File: src/rtl/ahb_lite_master_if.sv
// AHB-Lite bus bundle between one master and the slave side.
//   master modport: drives HADDR/HWRITE/HSIZE/HBURST/HTRANS/HWDATA,
//                   samples HREADY/HRESP/HRDATA
//   slave modport : the mirror image
interface ahb_lite_master_if #(
  parameter int AddresseWidth = 4,
  parameter int DataWidth     = 8
);
  logic [AddresseWidth-1:0] HADDR;
  logic                     HWRITE;
  logic [2:0]               HSIZE;
  logic [2:0]               HBURST;
  logic [1:0]               HTRANS;
  logic [DataWidth-1:0]     HWDATA;
  logic                     HREADY;
  logic                     HRESP;
  logic [DataWidth-1:0]     HRDATA;

  modport master (
    output HADDR, HWRITE, HSIZE, HBURST, HTRANS, HWDATA,
    input  HREADY, HRESP, HRDATA
  );

  modport slave (
    input  HADDR, HWRITE, HSIZE, HBURST, HTRANS, HWDATA,
    output HREADY, HRESP, HRDATA
  );
endinterface

File: src/rtl/ahb_lite_master.sv
// Command-driven AHB-Lite master. One accepted command becomes a SINGLE or
// INCR burst of byte beats, each address phase overlapping the previous
// beat's data phase. Read data, a done pulse and an error flag go back to
// the local requester.
// Ports:
//   HCLK, HRESETn          bus clock, async active-low reset
//   CmdValid/CmdReady      command handshake; CmdWrite, CmdAddr, CmdLen (beats-1)
//   WdData/WdValid/WdReady write data stream, popped on each write address phase
//   RdData/RdValid         read data, one-cycle pulse per beat
//   Done/Err               end-of-command pulse, Err=1 when the slave answered ERROR
//   ahb                    AHB-Lite master bus
//
// state | meaning
// IDLE  | ready for a command, bus idle
// ADDR  | first beat's address phase (writes wait here for WdValid)
// BURST | later address phases overlapping previous data phases
// LAST  | all addresses issued, waiting for the final data phase
// ERR   | first ERROR cycle seen, bus idled, waiting for the second cycle
module ahb_lite_master #(
  parameter int AddresseWidth = 4,
  parameter int DataWidth     = 8,
  parameter int LenWidth      = 4
) (
  input  logic                     HCLK,
  input  logic                     HRESETn,
  input  logic                     CmdValid,
  output logic                     CmdReady,
  input  logic                     CmdWrite,
  input  logic [AddresseWidth-1:0] CmdAddr,
  input  logic [LenWidth-1:0]      CmdLen,
  input  logic [DataWidth-1:0]     WdData,
  input  logic                     WdValid,
  output logic                     WdReady,
  output logic [DataWidth-1:0]     RdData,
  output logic                     RdValid,
  output logic                     Done,
  output logic                     Err,
  ahb_lite_master_if.master        ahb
);

  typedef enum logic [2:0] {ST_IDLE, ST_ADDR, ST_BURST, ST_LAST, ST_ERR} state_t;

  localparam logic [1:0] TR_IDLE   = 2'b00;
  localparam logic [1:0] TR_BUSY   = 2'b01;
  localparam logic [1:0] TR_NONSEQ = 2'b10;
  localparam logic [1:0] TR_SEQ    = 2'b11;

  state_t                   state_q, state_d;
  logic [AddresseWidth-1:0] haddr_q, haddr_d;
  logic                     hwrite_q, hwrite_d;
  logic [2:0]               hburst_q, hburst_d;
  logic [DataWidth-1:0]     hwdata_q, hwdata_d;
  logic [LenWidth-1:0]      len_q, len_d;
  logic [LenWidth:0]        issued_q, issued_d;
  logic [LenWidth:0]        completed_q, completed_d;
  logic [DataWidth-1:0]     rd_data_q, rd_data_d;
  logic                     rd_valid_q, rd_valid_d;
  logic                     done_q, done_d;
  logic                     err_q, err_d;

  logic [1:0]               htrans;
  logic                     wd_ready;
  logic [LenWidth:0]        beats;
  logic                     dphase;
  logic                     addr_done;

  assign beats  = {1'b0, len_q} + (LenWidth+1)'(1);
  // A data phase is outstanding whenever more beats were issued than completed.
  assign dphase = (issued_q != completed_q);

  always_comb begin
    state_d     = state_q;
    haddr_d     = haddr_q;
    hwrite_d    = hwrite_q;
    hburst_d    = hburst_q;
    hwdata_d    = hwdata_q;
    len_d       = len_q;
    issued_d    = issued_q;
    completed_d = completed_q;
    rd_data_d   = rd_data_q;
    rd_valid_d  = 1'b0;
    done_d      = 1'b0;
    err_d       = 1'b0;
    htrans      = TR_IDLE;
    wd_ready    = 1'b0;
    addr_done   = 1'b0;

    case (state_q)
      ST_IDLE: begin
        if (CmdValid) begin
          haddr_d     = CmdAddr;
          hwrite_d    = CmdWrite;
          hburst_d    = (CmdLen == '0) ? 3'b000 : 3'b001;
          len_d       = CmdLen;
          issued_d    = '0;
          completed_d = '0;
          state_d     = ST_ADDR;
        end
      end
      ST_ADDR:  htrans = (!hwrite_q || WdValid) ? TR_NONSEQ : TR_IDLE;
      ST_BURST: htrans = (hwrite_q && !WdValid) ? TR_BUSY : TR_SEQ;
      default:  htrans = TR_IDLE;
    endcase

    addr_done = ahb.HREADY && (htrans == TR_NONSEQ || htrans == TR_SEQ);
    if (addr_done) begin
      issued_d = issued_q + (LenWidth+1)'(1);
      haddr_d  = haddr_q + AddresseWidth'(1);
      if (hwrite_q) begin
        wd_ready = 1'b1;
        hwdata_d = WdData;
      end
      state_d = (issued_q + (LenWidth+1)'(1) == beats) ? ST_LAST : ST_BURST;
    end

    if (state_q == ST_ADDR || state_q == ST_BURST || state_q == ST_LAST) begin
      if (dphase && ahb.HREADY && !ahb.HRESP) begin
        completed_d = completed_q + (LenWidth+1)'(1);
        if (!hwrite_q) begin
          rd_valid_d = 1'b1;
          rd_data_d  = ahb.HRDATA;
        end
        if (state_q == ST_LAST) begin
          done_d  = 1'b1;
          state_d = ST_IDLE;
        end
      end else if (dphase && ahb.HRESP && !ahb.HREADY) begin
        // First ERROR cycle: any pending address phase cannot complete
        // (HREADY=0), so dropping to ERR cancels it on the next cycle.
        state_d = ST_ERR;
      end
    end

    if (state_q == ST_ERR && ahb.HREADY) begin
      done_d  = 1'b1;
      err_d   = 1'b1;
      state_d = ST_IDLE;
    end
  end

  always_ff @(posedge HCLK or negedge HRESETn) begin
    if (!HRESETn) begin
      state_q     <= ST_IDLE;
      haddr_q     <= '0;
      hwrite_q    <= 1'b0;
      hburst_q    <= 3'b000;
      hwdata_q    <= '0;
      len_q       <= '0;
      issued_q    <= '0;
      completed_q <= '0;
      rd_data_q   <= '0;
      rd_valid_q  <= 1'b0;
      done_q      <= 1'b0;
      err_q       <= 1'b0;
    end else begin
      state_q     <= state_d;
      haddr_q     <= haddr_d;
      hwrite_q    <= hwrite_d;
      hburst_q    <= hburst_d;
      hwdata_q    <= hwdata_d;
      len_q       <= len_d;
      issued_q    <= issued_d;
      completed_q <= completed_d;
      rd_data_q   <= rd_data_d;
      rd_valid_q  <= rd_valid_d;
      done_q      <= done_d;
      err_q       <= err_d;
    end
  end

  // HTRANS is decoded from state and WdValid; the requester keeps WdValid
  // asserted until WdReady, so HTRANS holds through wait states.
  assign ahb.HADDR  = haddr_q;
  assign ahb.HWRITE = hwrite_q;
  assign ahb.HSIZE  = 3'b000;
  assign ahb.HBURST = hburst_q;
  assign ahb.HTRANS = htrans;
  assign ahb.HWDATA = hwdata_q;

  assign CmdReady = (state_q == ST_IDLE);
  assign WdReady  = wd_ready;
  assign RdData   = rd_data_q;
  assign RdValid  = rd_valid_q;
  assign Done     = done_q;
  assign Err      = err_q;

endmodule

File: src/flat_wrapper.sv
// flat-port wrapper written by rule: the top's interface ports become plain ports
module ahb_lite_master_flat 
#(
  parameter int AddresseWidth = 4,
  parameter int DataWidth     = 8,
  parameter int LenWidth      = 4
)
  (HCLK, HRESETn, CmdValid, CmdReady, CmdWrite, CmdAddr, CmdLen, WdData, WdValid, WdReady, RdData, RdValid, Done, Err, ahb_HADDR, ahb_HWRITE, ahb_HSIZE, ahb_HBURST, ahb_HTRANS, ahb_HWDATA, ahb_HREADY, ahb_HRESP, ahb_HRDATA);
  ahb_lite_master_if #(.AddresseWidth(AddresseWidth), .DataWidth(DataWidth)) ahb_i ();
  input  logic HCLK;
  input  logic HRESETn;
  input  logic CmdValid;
  output logic CmdReady;
  input  logic CmdWrite;
  input  logic [AddresseWidth-1:0] CmdAddr;
  input  logic [LenWidth-1:0] CmdLen;
  input  logic [DataWidth-1:0] WdData;
  input  logic WdValid;
  output logic WdReady;
  output logic [DataWidth-1:0] RdData;
  output logic RdValid;
  output logic Done;
  output logic Err;
  output wire logic [$bits(ahb_i.HADDR)-1:0] ahb_HADDR;
  output wire logic [$bits(ahb_i.HWRITE)-1:0] ahb_HWRITE;
  output wire logic [$bits(ahb_i.HSIZE)-1:0] ahb_HSIZE;
  output wire logic [$bits(ahb_i.HBURST)-1:0] ahb_HBURST;
  output wire logic [$bits(ahb_i.HTRANS)-1:0] ahb_HTRANS;
  output wire logic [$bits(ahb_i.HWDATA)-1:0] ahb_HWDATA;
  input wire logic [$bits(ahb_i.HREADY)-1:0] ahb_HREADY;
  input wire logic [$bits(ahb_i.HRESP)-1:0] ahb_HRESP;
  input wire logic [$bits(ahb_i.HRDATA)-1:0] ahb_HRDATA;
  assign ahb_HADDR = ahb_i.HADDR;
  assign ahb_HWRITE = ahb_i.HWRITE;
  assign ahb_HSIZE = ahb_i.HSIZE;
  assign ahb_HBURST = ahb_i.HBURST;
  assign ahb_HTRANS = ahb_i.HTRANS;
  assign ahb_HWDATA = ahb_i.HWDATA;
  assign ahb_i.HREADY = ahb_HREADY;
  assign ahb_i.HRESP = ahb_HRESP;
  assign ahb_i.HRDATA = ahb_HRDATA;
  ahb_lite_master #(.AddresseWidth(AddresseWidth), .DataWidth(DataWidth), .LenWidth(LenWidth)) u_core (.HCLK(HCLK), .HRESETn(HRESETn), .CmdValid(CmdValid), .CmdReady(CmdReady), .CmdWrite(CmdWrite), .CmdAddr(CmdAddr), .CmdLen(CmdLen), .WdData(WdData), .WdValid(WdValid), .WdReady(WdReady), .RdData(RdData), .RdValid(RdValid), .Done(Done), .Err(Err), .ahb(ahb_i));
endmodule
File: config.mk
export PLATFORM = ihp-sg13g2
export DESIGN_NAME = ahb_lite_master_flat
export DESIGN_NICKNAME = d
export VERILOG_FILES = /design/src/rtl/ahb_lite_master_if.sv /design/src/rtl/ahb_lite_master.sv /design/src/flat_wrapper.sv
export SDC_FILE = /design/constraint.sdc
export NUM_CORES = 1
export LEC_CHECK = 0
export BUFFER_PORTS_ARGS = -buffer_cell sg13g2_buf_4
export CAP_MARGIN = 10
export CORE_MARGIN = 20
export CORE_UTILIZATION = 56
export DETAILED_ROUTE_END_ITERATION = 12
export HOLD_SLACK_MARGIN = 0.06
export PLACE_DENSITY = 0.94
export SLEW_MARGIN = 20
export SYNTH_ARGS = -nofsm -noshare
export SYNTH_HDL_FRONTEND = slang
export SYNTH_SLANG_ARGS = --single-unit
File: constraint.sdc
create_clock -name HCLK -period 2.55 [get_ports HCLK]
set_input_delay 0.51 -clock HCLK [delete_from_list [all_inputs] [get_ports HCLK]]
set_output_delay 0.51 -clock HCLK [all_outputs]
set_load 0.02 [all_outputs]
Word-level counts from Yosys, hierarchy flattened
Cells that the tools add are included.
Storage, ports and cells
  memory bits (writable): 0
  memories: 0
  word-level logic and storage cells: 81
  output and inout bits: 34
  latch bits: 0
  input bits: 31
  register bits after elaboration: 44
  bits in read-only memories: 0
Cells by class
  multipliers: 0
  eq/ne operators: 8
  reduce and logical (&&, ||, !) cells: 23
  mux-type cells: 33
  shift-type cells: 0
  order comparisons: 0
  divide/modulo/power cells: 0
  add/sub/neg operators: 4
  bitwise gates (word level): 1
Operators with widths (number)
  2-to-1 mux 5 bit: 7
  2-to-1 mux 3 bit: 8
  2-to-1 mux 1 bit: 12
  2-to-1 mux 4 bit: 3
  adder 5 x 1 -> 5 bit (second input constant): 2
  logical AND 1 bit: 7
  == test 3 x 2 -> 1 bit (second input constant): 2
  AND reduction 2 bit: 3
  adder 4 x 1 -> 5 bit (second input constant): 1
  == test 5 bit: 1
  inequality test 5 bit: 1
  adder 4 x 1 -> 4 bit (second input constant): 1
  == test 2 bit (second input constant): 2
  logical NOT 1 bit: 4
  logical NOT 4 bit: 1
  logical OR 1 bit: 4
  2-to-1 mux 2 bit: 2
  case mux 2 bit (2 select lines): 1
  nonzero test 2 bit: 2
  == test 3 x 1 -> 1 bit (second input constant): 1
  == test 3 bit (second input constant): 1
  logical NOT 3 bit: 1
  AND reduction 3 bit: 1
  NOT 1 bit: 1

Logic depth before layout (Yosys ltp)
Gate-level depths: netlist of run 1.
  depth in word-level cells: 12
  mapped depth: 8
  depth with buffers taken out: 5

Worst setup path after synthesis of run 1
No wires, ideal clock.
  path kind: input-to-output
  start point: in ahb_HREADY
  end point: out WdReady
  path buffers: 1
  data required time: 2.040 ns
  setup slack: 0.981 ns
  stages: 5
  data arrival time: 1.059 ns
  cell sequence: inv_1 > nor4_2 > nand2_1 > buf_4 > inv_1
On the way
  cells in the longest elaborated chain, start to end: 2
Ends and longest elaborated chain
  from (decl): RTL line flat_wrapper.sv:30  | input wire logic [$bits(ahb_i.HREADY)-1:0] ahb_HREADY;
  logical AND 1 bit: RTL line ahb_lite_master.sv:105  | addr_done = ahb.HREADY && (htrans == TR_NONSEQ || htrans == TR_SEQ);
  2-to-1 mux 1 bit: RTL line ahb_lite_master.sv:106  | if (addr_done) begin
  to (decl): RTL line flat_wrapper.sv:19  | output logic WdReady;
Every way passes these cells.

Worst setup path after layout of run 1
Ends and elaborated chain as after synthesis.

==> flow_metrics.env, run 1 <==
export IMPL_fin_crit_ns=1.80
export IMPL_synth_top_cell_area_share_pct=54.8
export IMPL_synth_warning_count=1
export IMPL_p_per_area_mw_per_mm2=541
export IMPL_cp_start_kind="input port"
export IMPL_wl_per_cell_um=26.5
export IMPL_via_count=1580
export IMPL_worstPathArrival_ns=1.29
export IMPL_cts_sinks=42
export IMPL_peakVddDrop_mv=3.57
export IMPL_holdWs_ns=0.287
export IMPL_chipHeight_um=122
export IMPL_drt_metal2_wl_um=4480
export IMPL_clockBufferDepth=2
export IMPL_crit_chain="buf_4 > inv_1 > nor4_2 > nand2_1 > inv_1 > buf_4"
export IMPL_gr_total_overflow=0
export IMPL_dr_pass1_iters=4
export IMPL_synth_cells=195
export IMPL_cts_setup_buffers=0
export IMPL_finalCritPeriodShare_pct=70.6
export IMPL_final_common_cell="buf_4"
export IMPL_cts_root_buf="buf_4"
export IMPL_yosys_register_bits=42
export IMPL_synth_largest_area_cell="dfrbpq_1"
export IMPL_metal3WireLength_um=2600
export IMPL_io_buffers=59
export IMPL_avgSynthCellArea_um2=19.3
export IMPL_htree_levels=3
export IMPL_rsz0062_at_grt="false"
export IMPL_hp_class="register to register"
export IMPL_cp_max_fo=7
export IMPL_hold_violations=0
export IMPL_crit_slowest_cell="nor4_2"
export IMPL_routed_wl_um=7210
export IMPL_grt_pass1_wl_um=10900
export IMPL_fin_skew_ns=0.00503
export IMPL_path_buf_inv=4
export IMPL_wl_metal4_um=128
export IMPL_drt_iter0_markers=102
export IMPL_coreArea_mm2=0.00617
export IMPL_post_dp_hpwl_um=5790
export IMPL_synth_seq_area_share_pct=54.8
export IMPL_cts_buffers=9
export IMPL_cp_top_family="simple AND/OR/NAND/NOR gates"
export IMPL_dp_cells=257
export IMPL_clkLatencyLatePin_ns=0.23
export IMPL_max_slew_margin_rel_pct=86.4
export IMPL_cts_tree="built"
export IMPL_synth_area_top_cells="dfrbpq_1 (55%), mux2_1 (11%), o21ai_1 (4.3%), xnor2_1 (2.7%), a21oi_1 (2.7%)"
export IMPL_n_antenna_cell=0
export IMPL_grt_max_degree=9
export IMPL_leakagePower_nw=129
export IMPL_endpoint_kind="output pin"
export IMPL_viasPerCell=5.81
export IMPL_finalMaxSlewViolations=0
export IMPL_gp_congestion=0.491
export IMPL_layout_drive_gt1_share_pct=25.7
export IMPL_final_cell_mix="buf_4 (68), dfrbpq_1 (42), mux2_1 (23)"
export IMPL_cp_required_ns=2.04
export IMPL_hold_buffers=0
export IMPL_clk_pin_slew_ns=0.04
export IMPL_start_util_pct=60.9
export IMPL_antenna_left=0
export IMPL_worstSetupPathType="input port to output pin"
export IMPL_final_core_utilization_pct=76.5
export IMPL_cts_resized=0
export IMPL_fmax_mhz=556
export IMPL_tightestPinTransition_ns=0.342
export IMPL_fin_cells=272
export IMPL_area_delta_synth_final_pct=25.6
export IMPL_antenna_found_initial=0
export IMPL_final_net_count=299
export IMPL_synth_area_mm2=0.00376
export IMPL_tns_ns=0
export IMPL_finalSetupViolations=0
export IMPL_drv_fanout=0
export IMPL_grt_pass1_vias=1603
export IMPL_drc=0
export IMPL_ioPinCount=65
export IMPL_dieArea_mm2=0.0149
export IMPL_dr_max_layer_used="Metal4"
export IMPL_grtUsageTotal_pct=6.97
export IMPL_drv_cap=0
export IMPL_max_stage_delay_ns=0.33
export IMPL_die_x_um=122
export IMPL_taps=0
export IMPL_rows=20
export IMPL_status="completed"
export IMPL_synth_cell_types=30
-- area by class of cell --
cell class	instances	area, um2
sequential	42	2060
multi-input combinational	130	1470
fill	246	1450
timing repair buffer	72	951
clock buffer	9	131
inverter	8	43.5
tie	5	36.3
clock inverter	6	32.7
-- routing by layer --
metal | global-route usage, % | up-vias
Metal1 | - | 850
Metal2 | 20.1 | 702
Metal3 | 9.15 | 28
Metal4 | 0 | 0
Metal5 | 0 | -
-- cell usage after synthesis --
library cell and n:
nor4_1 4, buf_4 4, nand2b_1 2, nand3b_1 2
and3_1 1, nand4_1 2, nor2_2 1, a22oi_1 1
a21o_1 2, nor3_1 6, nor2b_1 5, inv_1 8
buf_1 7, a21oi_1 11, mux2_1 23, a221oi_1 1
nor2_1 12, tielo 1, or2_1 1, nand2_1 11
o21ai_1 18, nor4_2 1, dfrbpq_1 42, nand3_1 9
or4_1 1, xor2_1 4, xnor2_1 7, buf_8 3
or3_1 2, and2_1 3
-- worst reg2reg max path, stage delays in order (launching register included) --
cell	delay [ns]
dfrbpq_1	0.26
xnor2_1	0.17
nor4_2	0.33
nand2_1	0.14
buf_1	0.20
mux2_1	0.18
-- power breakdown --
group / switching [mW] / internal (mW)
logic: 0.405 / 0.440
registers: 0.159 / 1.27
clock network: 0.148 / 0.137
-- per-stage QoR --
stage	power, mW	cell area, um2	worst slack, ns
global route	2.68	4720	0.654
global placement	2.25	4560	0.798
detailed placement	2.28	4560	0.762
finish	2.56	4720	0.751
floorplan	1.93	3790	0.981
CTS	2.57	4720	0.757
-- sequential cells by signal, indices dropped and copies added (netlist names) --
| signal | flops |
|---|---|
| u_core.RdValid | 1 |
| u_core.completed_q | 5 |
| u_core.ahb.HWDATA | 8 |
| u_core.Err | 1 |
| u_core.RdData | 8 |
| u_core.issued_q | 5 |
| u_core.Done | 1 |
| u_core.state_q | 3 |
| u_core.ahb.HADDR | 4 |
| u_core.ahb.HWRITE | 1 |
| u_core.ahb.HBURST | 1 |
| u_core.len_q | 4 |
-- path summary, 6_finish.rpt --
path                                 startpoint                    to  slack (ns)  cells past startpoint
max in group asynchronous               HRESETn     u_core.state_q[2]        1.55                      3
min                        u_core.ahb.HBURST[0]  u_core.ahb.HBURST[0]        0.29                      2
min reg2reg                u_core.ahb.HBURST[0]  u_core.ahb.HBURST[0]        0.29                      2
max reg2reg                   u_core.state_q[1]  u_core.ahb.HWDATA[1]        1.17                      5
min in group asynchronous               HRESETn   u_core.ahb.HADDR[3]        0.47                      1
max                                  ahb_HREADY               WdReady        0.75                      6
-- logic make-up (layout without fill, tap and decap cells) --
family / Yosys count / after routing / share of synthesized area [%]
muxes: 23 / 23 / 11.1
buffers and inverters: 22 / 95 / 5.94
xor gates and xnor gates: 11 / 11 / 4.25
DFF: 42 / 42 / 54.8
and+or+nand+nor: 63 / 63 / 15.4
other: 1 / 5 / 0.193
AOI/OAI and AO/OA: 33 / 33 / 8.35
Power figures use the tool's default switching activity.
==> inputs of run 2 (changes only) <==
CORE_UTILIZATION = 52   (was 56)
PLACE_DENSITY = 0.89   (was 0.94)
clock period = 1.85 ns   (was 2.55 ns; I/O delays follow)
==> run 2 against run 1 <==
  * Cell count rose by 0.37%
  * Via count rose by 0.89%
  * Register-to-register slack got worse by 0.67 ns
  * Largest cell class unchanged
  * Combinational power rose by 36%
  * Utilization fell by 6.0 points
  * Non-clock buffer count rose by 1
==> flow_metrics.env, run 2 (synthesized netlist as in run 1, its figures left out) <==
export IMPL_drc=0
export IMPL_cts_setup_buffers=0
export IMPL_hold_buffers=0
export IMPL_taps=0
export IMPL_cts_tree="built"
export IMPL_max_stage_delay_ns=0.30
export IMPL_clkLatencyLatePin_ns=0.23
export IMPL_p_per_area_mw_per_mm2=743
export IMPL_worstSetupPathType="register to output pin"
export IMPL_via_count=1594
export IMPL_ioPinCount=65
export IMPL_tightestPinTransition_ns=0.307
export IMPL_finalCritPeriodShare_pct=86.9
export IMPL_n_antenna_cell=0
export IMPL_layout_drive_gt1_share_pct=25.6
export IMPL_finalSetupViolations=0
export IMPL_dieArea_mm2=0.0156
export IMPL_multi_input_area_mm2=0.00147
export IMPL_nFillCells=292
export IMPL_dr_pass1_iters=4
export IMPL_grtUsageTotal_pct=6.64
export IMPL_rows=21
export IMPL_htree_levels=3
export IMPL_max_slew_margin_rel_pct=87.7
export IMPL_fin_crit_ns=1.61
export IMPL_die_x_um=125
export IMPL_cp_start_kind="register"
export IMPL_final_area_mm2=0.00473
export IMPL_hold_violations=0
export IMPL_grt_pass1_vias=1660
export IMPL_path_buf_inv=2
export IMPL_drv_fanout=0
export IMPL_grt_max_degree=9
export IMPL_peakVddDrop_mv=4.22
export IMPL_final_cell_mix="buf_4 (68), dfrbpq_1 (42), mux2_1 (23)"
export IMPL_gr_total_overflow=0
export IMPL_cts_buffers=9
export IMPL_cts_sinks=42
export IMPL_io_buffers=59
export IMPL_ff_latch_area_mm2=0.00206
export IMPL_crit_chain="xnor2_1 > nor4_2 > nand2_1 > inv_1 > buf_4"
export IMPL_cp_required_ns=1.48
export IMPL_viasPerCell=5.84
export IMPL_placed_area_mm2=0.00457
export IMPL_fmax_mhz=622
export IMPL_crit_slowest_cell="nor4_2"
export IMPL_hp_class="register to register"
export IMPL_routed_wl_um=7190
export IMPL_gp_congestion=0.488
export IMPL_endpoint_kind="output pin"
export IMPL_start_util_pct=56.0
export IMPL_final_net_count=300
export IMPL_leakagePower_nw=163
export IMPL_cp_max_fo=7
export IMPL_wl_per_cell_um=26.3
export IMPL_status="completed"
export IMPL_worstPathArrival_ns=1.24
export IMPL_cts_resized=0
export IMPL_finalMaxSlewViolations=0
export IMPL_drv_cap=0
export IMPL_antenna_left=0
export IMPL_tns_ns=0
export IMPL_rsz0062_at_grt="false"
export IMPL_coreArea_mm2=0.00671
export IMPL_grt_pass1_wl_um=11400
export IMPL_cp_top_family="simple AND/OR/NAND/NOR gates"
export IMPL_post_dp_hpwl_um=5890
export IMPL_clk_pin_slew_ns=0.04
export IMPL_clockBufferDepth=2
export IMPL_fin_skew_ns=0.00468
export IMPL_antenna_found_initial=0
export IMPL_drt_iter0_markers=84
export IMPL_cts_root_buf="buf_4"
export IMPL_area_delta_synth_final_pct=25.8
export IMPL_chipHeight_um=125
export IMPL_final_common_cell="buf_4"
-- run 2: changes by cell type in the layout (fill, tap and decap cells not counted) --
cell	change
buf_1	+1
-- run 2: worst register-to-register path, stage delays in order (launching register included) --
cell and delay [ns]:
dfrbpq_1 0.26, xnor2_1 0.16, nor4_2 0.30, nand2_1 0.14
buf_1 0.20, mux2_1 0.17
-- run 2: through the flow --
step	power, mW	worst slack [ns]	utilization (%)	hold WS [ns]	std cells
floorplan	2.66	0.561	-	0.293	199
global placement	3.10	0.392	68.1	0.274	258
detailed placement	3.14	0.352	68.1	0.281	258
CTS	3.53	0.230	70.5	0.293	273
global route	3.69	0.111	70.5	0.299	273
finish	3.51	0.242	70.5	0.287	273
-- run 2: worst paths after layout --
path / startpoint / endpoint / slack, ns / cells past startpoint
worst max-delay path: u_core.state_q[1] / WdReady / 0.24 / 5
worst min-delay path: u_core.ahb.HBURST[0] / u_core.ahb.HBURST[0] / 0.29 / 2
worst max register to register: u_core.state_q[1] / u_core.ahb.HWDATA[6] / 0.50 / 5
worst min register to register: u_core.ahb.HBURST[0] / u_core.ahb.HBURST[0] / 0.29 / 2
max in group asynchronous: HRESETn / u_core.ahb.HWDATA[7] / 1.02 / 3
min in group asynchronous: HRESETn / u_core.ahb.HADDR[2] / 0.32 / 1
-- run 2: where the power goes --
| group | internal [mW] | switching (mW) | total, mW |
|---|---|---|---|
| Combinational | 0.607 | 0.544 | 1.15 |
| Clock | 0.188 | 0.203 | 0.392 |
| Sequential | 1.75 | 0.225 | 1.97 |
-- run 2: final cells by class --
type | count | share of cell area (%)
Tie cell | 5 | 0.767
Multi-Input combinational cell | 130 | 31.1
Clock buffer | 9 | 2.76
Clock inverter | 6 | 0.691
Timing Repair Buffer | 73 | 20.3
Inverter | 8 | 0.921
Sequential cell | 42 | 43.5
-- run 2: per-layer routing --
layer / wire, um / vias up / GRT usage [%]
Metal1: - / 851 / -
Metal2: 4440 / 710 / 19.5
Metal3: 2590 / 33 / 8.48
Metal4: 164 / 0 / 0
Metal5: 0 / - / 0
